--- config.mk ---
export PLATFORM = asap7
export DESIGN_NAME = vga_bounce_drawer
export DESIGN_NICKNAME = d
export VERILOG_FILES = /design/src/rtl/vga_bounce_drawer.sv
export SDC_FILE = /design/constraint.sdc
export NUM_CORES = 1
export LEC_CHECK = 0
export BUFFER_PORTS_ARGS = -buffer_cell BUFx2_ASAP7_75t_R
export CAP_MARGIN = 20
export CORE_ASPECT_RATIO = 0.7
export CORE_MARGIN = 2
export CORE_UTILIZATION = 40
export CORNER = TC
export CTS_CLUSTER_DIAMETER = 50
export CTS_CLUSTER_SIZE = 12
export DETAILED_ROUTE_END_ITERATION = 16
export SLEW_MARGIN = 10
export SYNTH_ARGS = -nofsm -noshare
export SYNTH_HDL_FRONTEND = slang
export SYNTH_SLANG_ARGS = --single-unit
export TNS_END_PERCENT = 20
--- constraint.sdc ---
# times in ps, capacitances in fF
create_clock -name clk -period 570 [get_ports clk]
set_input_delay 114 -clock clk [delete_from_list [all_inputs] [get_ports clk]]
set_output_delay 114 -clock clk [all_outputs]
set_load 2 [all_outputs]
--- src/rtl/vga_bounce_drawer.sv ---
// ---------------------------------------------------------------------------
// vga_bounce_drawer
//
// Draws one BOXW x BOXH box in BOX_RGB over a BG_RGB background. The box
// moves STEP pixels on each axis every FRAMEDIV frames and bounces off the
// edges of the active area. The block sits between the VGA timing generator
// and the 4-bit-per-channel DAC pins.
//
// Ports:
//   clk          pixel-domain clock
//   reset        asynchronous, active-high reset
//   isdisplayed  high while (x,y) is inside the active area
//   x, y         current pixel coordinates from the timing generator
//   run          1 = motion enabled; 0 = box frozen and frame divider held
//   recenter     synchronous pulse that returns the box to the centre
//   r, g, b      registered pixel colour (one clock of latency)
//   hit          one-cycle pulse after any move that bounced on either axis
// ---------------------------------------------------------------------------
module vga_bounce_drawer #(
    parameter logic [9:0]  HACTIVE  = 10'd640,
    parameter logic [9:0]  VACTIVE  = 10'd480,
    parameter logic [9:0]  BOXW     = 10'd320,
    parameter logic [9:0]  BOXH     = 10'd240,
    parameter logic [9:0]  STEP     = 10'd4,
    parameter logic [7:0]  FRAMEDIV = 8'd1,
    parameter logic [11:0] BOX_RGB  = 12'hF00,
    parameter logic [11:0] BG_RGB   = 12'h00F
) (
    input  logic       clk,
    input  logic       reset,
    input  logic       isdisplayed,
    input  logic [9:0] x,
    input  logic [9:0] y,
    input  logic       run,
    input  logic       recenter,
    output logic [3:0] r,
    output logic [3:0] g,
    output logic [3:0] b,
    output logic       hit
);

    // Largest legal top-left coordinate on each axis; zero when the box
    // fills the whole axis.
    localparam logic [9:0]  MAX_X      = HACTIVE - BOXW;
    localparam logic [9:0]  MAX_Y      = VACTIVE - BOXH;
    localparam logic [9:0]  START_X    = MAX_X >> 1;
    localparam logic [9:0]  START_Y    = MAX_Y >> 1;
    localparam logic [10:0] STEP_W     = {1'b0, STEP};
    localparam logic [7:0]  LAST_FRAME = FRAMEDIV - 8'd1;

    typedef enum logic {
        DIR_POS,
        DIR_NEG
    } dir_t;

    // Architectural state
    logic [9:0]  box_x;
    logic [9:0]  box_y;
    dir_t        dir_x;
    dir_t        dir_y;
    logic [7:0]  frame_cnt;
    logic        tick_prev;

    // Next-state values
    logic [9:0]  box_x_next;
    logic [9:0]  box_y_next;
    dir_t        dir_x_next;
    dir_t        dir_y_next;
    logic [7:0]  frame_cnt_next;
    logic        hit_next;

    // Candidate per-axis move results
    logic [9:0]  step_x;
    logic [9:0]  step_y;
    dir_t        turn_x;
    dir_t        turn_y;
    logic        bounce_x;
    logic        bounce_y;

    // Frame tick and pixel path
    logic        tick_now;
    logic        tick;
    logic        in_box_x;
    logic        in_box_y;
    logic [11:0] pixel_next;

    // The timing generator parks on (0, VACTIVE) once per frame; that spot
    // may be held for several clocks, so only its rising edge is a tick.
    assign tick_now = (x == 10'd0) && (y == VACTIVE);
    assign tick     = tick_now && !tick_prev;

    // Candidate horizontal move. Sums are widened to 11 bits so pos+STEP
    // never wraps, and an overshoot clamps exactly onto the limit.
    always_comb begin
        step_x   = box_x;
        turn_x   = dir_x;
        bounce_x = 1'b0;
        if (dir_x == DIR_POS) begin
            if (({1'b0, box_x} + STEP_W) >= {1'b0, MAX_X}) begin
                step_x   = MAX_X;
                turn_x   = DIR_NEG;
                bounce_x = 1'b1;
            end else begin
                step_x = box_x + STEP;
            end
        end else begin
            if ({1'b0, box_x} <= STEP_W) begin
                step_x   = 10'd0;
                turn_x   = DIR_POS;
                bounce_x = 1'b1;
            end else begin
                step_x = box_x - STEP;
            end
        end
    end

    // Candidate vertical move, same rules against the vertical limit.
    always_comb begin
        step_y   = box_y;
        turn_y   = dir_y;
        bounce_y = 1'b0;
        if (dir_y == DIR_POS) begin
            if (({1'b0, box_y} + STEP_W) >= {1'b0, MAX_Y}) begin
                step_y   = MAX_Y;
                turn_y   = DIR_NEG;
                bounce_y = 1'b1;
            end else begin
                step_y = box_y + STEP;
            end
        end else begin
            if ({1'b0, box_y} <= STEP_W) begin
                step_y   = 10'd0;
                turn_y   = DIR_POS;
                bounce_y = 1'b1;
            end else begin
                step_y = box_y - STEP;
            end
        end
    end

    // Motion control: recenter wins over a tick; ticks are ignored while
    // run is low, so the frame divider is held as well as the box.
    always_comb begin
        box_x_next     = box_x;
        box_y_next     = box_y;
        dir_x_next     = dir_x;
        dir_y_next     = dir_y;
        frame_cnt_next = frame_cnt;
        hit_next       = 1'b0;
        if (recenter) begin
            box_x_next     = START_X;
            box_y_next     = START_Y;
            dir_x_next     = DIR_POS;
            dir_y_next     = DIR_POS;
            frame_cnt_next = 8'd0;
        end else if (tick && run) begin
            if (frame_cnt == LAST_FRAME) begin
                frame_cnt_next = 8'd0;
                box_x_next     = step_x;
                box_y_next     = step_y;
                dir_x_next     = turn_x;
                dir_y_next     = turn_y;
                hit_next       = bounce_x || bounce_y;
            end else begin
                frame_cnt_next = frame_cnt + 8'd1;
            end
        end
    end

    // Pixel colour uses the box position as it stands this cycle, so a move
    // only becomes visible on the following pixel.
    always_comb begin
        in_box_x = ({1'b0, x} >= {1'b0, box_x}) &&
                   ({1'b0, x} <  ({1'b0, box_x} + {1'b0, BOXW}));
        in_box_y = ({1'b0, y} >= {1'b0, box_y}) &&
                   ({1'b0, y} <  ({1'b0, box_y} + {1'b0, BOXH}));
        if (!isdisplayed) begin
            pixel_next = 12'h000;
        end else if (in_box_x && in_box_y) begin
            pixel_next = BOX_RGB;
        end else begin
            pixel_next = BG_RGB;
        end
    end

    // State and output registers; reset blanks the DAC straight away and
    // re-centres the box so the first tick after release is frame 1.
    always_ff @(posedge clk or posedge reset) begin
        if (reset) begin
            box_x     <= START_X;
            box_y     <= START_Y;
            dir_x     <= DIR_POS;
            dir_y     <= DIR_POS;
            frame_cnt <= 8'd0;
            tick_prev <= 1'b0;
            hit       <= 1'b0;
            r         <= 4'd0;
            g         <= 4'd0;
            b         <= 4'd0;
        end else begin
            box_x     <= box_x_next;
            box_y     <= box_y_next;
            dir_x     <= dir_x_next;
            dir_y     <= dir_y_next;
            frame_cnt <= frame_cnt_next;
            tick_prev <= tick_now;
            hit       <= hit_next;
            r         <= pixel_next[11:8];
            g         <= pixel_next[7:4];
            b         <= pixel_next[3:0];
        end
    end

endmodule

# After elaboration in Yosys (flattened, before gate mapping)
# Cells that the tools add are included.
# word_totals
ff_bits	44
in_bits	25
word_cells	77
# op_classes
addsub	9
order_cmp	8
eq_ne	1
muxes	36
n_reduce_logical	13
# op_table
operator	n
2-to-1 mux 10 bit	12
2-to-1 mux 12 bit	2
2-to-1 mux 8 bit	3
adder 10 x 3 -> 11 bit, second input constant	2
less-than comparator 10 x 11 -> 1 bit	2
adder 10 x 3 -> 10 bit, second input constant	2
>= comparator 10 bit	2
<= comparator 10 x 3 -> 1 bit, second input constant	2
subtractor 10 x 3 -> 10 bit, second input constant	2
2-to-1 mux 1 bit	19
adder 10 x 8 -> 11 bit, second input constant	1
adder 10 x 9 -> 11 bit, second input constant	1
>= comparator 11 x 8 -> 1 bit, second input constant	1
>= comparator 11 x 9 -> 1 bit, second input constant	1
== test 10 x 9 -> 1 bit, second input constant	1
zero test 10 bit	1
adder 8 x 1 -> 8 bit, second input constant	1
zero test 8 bit	1
logical AND 1 bit	6
nonzero test 2 bit	2
AND reduction 2 bit	1
zero test 1 bit	1
logical OR 1 bit	1

# Depth between registers and ports, before layout
# logic_depth
word_depth	8
mapped_depth	9
depth_no_buf	6

# Worst setup path before layout
# Ideal clock, no wire load.
# synth_path
path_kind	input -> register
start	input y[8]
end	register frame_cnt[7]
setup_ps	18.5
t_arrival_ps	353.8
setup_slack_ps	197.7
stages	7
n_path_buf	1
path_cell_list	BUFx2 -> NAND2x1 -> OR3x1 -> OR5x1 -> OR5x1 -> XOR2x2 -> AND2x4
# synth_via
elab_chain_cells	5
# synth_rtl
item	line_no	text
from (decl)	33	input logic [9:0] y,
== test 10 x 9 -> 1 bit	89	assign tick_now = (x == 10'd0) && (y == VACTIVE);
logical AND 1 bit	89	
logical AND 1 bit	90	assign tick = tick_now && !tick_prev;
logical AND 1 bit	156	end else if (tick && run) begin
nonzero test 2 bit (no source line)	n/a	
to (signal assigned)	205	frame_cnt <= frame_cnt_next;
to (decl)	61	logic [7:0] frame_cnt;
# Every way passes these cells.
# A chain may end at the register's enable or synchronous reset.

# Final worst setup path
# layout_path
start	register box_y[4]
end	register r[2]
# layout_via
elab_chain_cells	6
# layout_rtl
item	line_no	text
from (decl)	58	logic [9:0] box_y;
from (signal assigned)	202	box_y <= box_y_next;
adder 10 x 8 -> 11 bit	176	({1'b0, y} < ({1'b0, box_y} + {1'b0, BOXH}));
less-than comparator 10 x 11 -> 1 bit	176	
logical AND 1 bit (*)	175	in_box_y = ({1'b0, y} >= {1'b0, box_y}) &&
logical AND 1 bit (*)	179	end else if (in_box_x && in_box_y) begin
2-to-1 mux 12 bit (*)	179	
2-to-1 mux 12 bit (*)	177	if (!isdisplayed) begin
named net pixel_next[10]	85	logic [11:0] pixel_next;
to (signal assigned)	208	r <= pixel_next[11:8];
to (decl)	36	output logic [3:0] r,
# The timed path passes the listed nets; every way through them passes the cells marked *.

==> results by group <==
CTS
  – Clk root buf: BUFx4
  – CTS Hold Bufs: 0
  – Worst-Skew Late Latency: 55 ps
  – Setup Buffers After CTS: 0
  – Htree depth: 2
  – PostCTS Resize Cnt: 0
  – Worst-path clk slew: 21 ps
  – CTS tree: built
  – CTS Buf Count: 5
  – CTS sink cnt: 30
  – CTS max path bufs: 2

Timing
  – Pins Over Slew Limit: 0
  – Clock period minus final worst setup slack: 373 ps
  – Relative slew slack: 42.4%
  – FMAX: 2680 MHz
  – Clock Skews: 2.81 ps
  – RSZ-0062 raised after global routing: no
  – Hold Fails Final Rpt: 0
  – Post-route clock period utilization: 65.4%
  – Final setup vio count: 0
  – Setup TNS: 0 ps
  – Actual slew at the worst max-slew pin: 184 ps

Detailed routing
  – Antenna Nets Post-Route: 0
  – DR iter-0 viols: 130
  – Final WL: 939 um
  – Via density: 7.58
  – Vias post-DR: 3245
  – DRT Pass-1 Iters: 4
  – Drt drc: 0
  – Wire length per cell: 2.19 um

Final layout
  – Area Overhead vs Synth: 10.1%
  – Post-route cell area: 44.6 um2
  – Area of the multi-input gates: 25.4 um2
  – Fraction of layout cells with a size suffix above 1: 33.4%
  – Nets: 392
  – # diodes: 0
  – Sequential cell area: 11.4 um2
  – Finished Layout Cells: 428
  – Fillers: 527
  – Largest regs: box_x x8, box_y x8, frame_cnt x8

GRT
  – Overall routing resource usage: 5.66%
  – Number of global-route vias before repair: 2889
  – GR Overflow Total: 0
  – Largest net degree at the start of global routing: 20
  – First-pass GRT wire length: 1.48 mm

Worst setup path
  – Max Fanout on Critical Path: 17
  – Setup Crit Path Kind: flop to flop
  – Startpoint types: flop
  – FF-to-FF path depth: 6
  – Worst Setup End Kind: flop
  – Critical path required time: 608 ps
  – CP arrival: 411 ps

Synthesis
  – Syn Inst Count: 326
  – Synth cell types: 39
  – Post-synthesis sequential area ratio: 28.1%
  – YS warnings: 1
  – Top-area cell type share of the netlist area: 28.1%
  – Area leader, netlist: DFFASRHQNx1
  – Flops & latches, synth: 30
  – Post-synthesis cell area: 40.5 um2
  – Synth area leaders: DFFASRHQNx1 (28%), AO21x1 (6.5%), BUFx2 (5.2%)
  – Avg Inst Size Synth: 0.124 um2

Job
  – Max_cap viols: 0

Pwr
  – Power Density: 2460 nW/um2
  – Lkg Pwr: 35.7 nW
  – Peak VDD IR: 0.000947 V

Floorplan
  – Initial core utilization: 41.9%
  – Full die area: 199 um2
  – I/O pins: 38
  – Die W: 16.0 um
  – Die Y-Extent: 12.4 um
  – Core area: 96.7 um2
  – Row count: 30

Place
  – Final GP Congestion: 0.563
  – I/O Buffers: 33
  – Area after DPL: 43.7 um2
  – Placed cell count: 420
  – Dpl hpwl: 727 um

Hold path
  – Hold WC Path Type: primary input to flop
  – Hold path cells: 2

Outcome
  – Status: finished clean
cells in the final DEF (no fill, tap or decap), drive strengths merged, types with 5 or more instances in the layout:
cell | synthesis | final
AND3 | 19 | 19
AO22 | 10 | 10
OA21 | 14 | 14
AO32 | 8 | 8
XOR2 | 9 | 9
XNOR2 | 9 | 9
OAI21 | 5 | 5
AO21 | 30 | 30
AOI21 | 8 | 8
NOR2 | 7 | 7
BUF | 32 | 40
OA211 | 13 | 13
NAND2 | 16 | 16
DFFASRHQN | 30 | 30
AND4 | 8 | 8
INV | 29 | 31
OR4 | 17 | 17
TIEHI | 1 | 30
OR3 | 11 | 11
AND2 | 16 | 16
OR2 | 11 | 11
report_power, final:
part | total [mW] | switching (mW) | internal [mW]
combinational | 0.0230 | 0.0126 | 0.0104
sequential | 0.0395 | 0.00125 | 0.0383
clock | 0.0471 | 0.0240 | 0.0231
total | 0.110 | 0.0379 | 0.0717
critical path: stages (launching register included):
cell         delay, ps
DFFASRHQNx1        115
AND4x1              65
INVx1               26
AO32x1              39
OA211x2             38
OR5x1               54
NOR3x1              17
area by class of cell:
type,count,share of cell area [%]
clock buffers,6,1.54
multi-input cells,233,56.9
clock inverters,2,0.327
flip-flops and latches,30,25.5
tie cells,34,3.34
repair buffers,34,5.59
well taps,60,3.93
inverters,29,2.85
synth_stat cells:
| cell | number |
|---|---|
| AO33x2 | 1 |
| OR5x1 | 4 |
| NAND3x1 | 1 |
| AO21x1 | 30 |
| OR2x2 | 11 |
| OR4x1 | 17 |
| AND2x2 | 15 |
| XNOR2x2 | 9 |
| AO22x1 | 10 |
| OA21x2 | 14 |
| AO32x1 | 8 |
| NOR3x1 | 1 |
| AOI211x1 | 2 |
| OAI21x1 | 5 |
| MAJx2 | 1 |
| TIEHIx1 | 1 |
| NAND2x1 | 16 |
| OR3x1 | 11 |
| BUFx3 | 3 |
| AND3x1 | 19 |
| AO31x2 | 1 |
| AND4x1 | 8 |
| INVx1 | 29 |
| AO221x1 | 2 |
| AO222x2 | 1 |
| AND5x1 | 1 |
| XOR2x2 | 9 |
| OAI22x1 | 1 |
| TIELOx1 | 1 |
| AOI21x1 | 8 |
| AOI22x1 | 1 |
| AND2x4 | 1 |
| NOR2x1 | 7 |
| OA22x2 | 1 |
| DFFASRHQNx1 | 30 |
| OA211x2 | 13 |
| BUFx2 | 29 |
| AO211x2 | 3 |
| OA222x2 | 1 |
final timing paths:
| kind | endpoint | slack [ps] | startpoint |
|---|---|---|---|
| worst max-delay path | r[2]$_DFF_PP0_ | 197 | box_y[4]$_DFFE_PP1P_ |
| worst min-delay path | b[2]$_DFF_PP0_ | 75 | isdisplayed |
| worst max register to register | r[2]$_DFF_PP0_ | 197 | box_y[4]$_DFFE_PP1P_ |
| worst min register to register | frame_cnt[2]$_DFFE_PP0P_ | 76 | frame_cnt[2]$_DFFE_PP0P_ |
| max in group asynchronous | box_x[9]$_DFFE_PP0P_ | 373 | reset |
| min in group asynchronous | dir_y$_DFFE_PP0P_ | 97 | reset |
metrics by stage:
step	worst slack (ps)	total power [mW]	hold slack (ps)	utilization, %
detailed placement	157	0.0638	76.4	45.2
global route	188	0.114	72.6	46.1
finish	197	0.110	74.8	46.1
global placement	159	0.0637	75.7	45.2
floorplan	198	0.0575	71.3	-
CTS	200	0.110	74.0	46.1
logic make-up after synthesis:
group / share of synthesized area [%]
xor+xnor: 7.13
other cells: 0.216
flops: 28.1
simple gates: 26.0
buf+inv: 9.01
fa+ha+maj: 0.324
compound gates: 29.3
layer usage:
layer	vias to the layer above	global-route usage (%)	wire length [um]
M7	-	0	0
M6	0	0	0
M5	0	1.38	34
M4	28	1.75	90
M3	230	9.91	396
M2	1764	14.5	418
M1	1223	-	-
(Power assumes the default switching activity.)
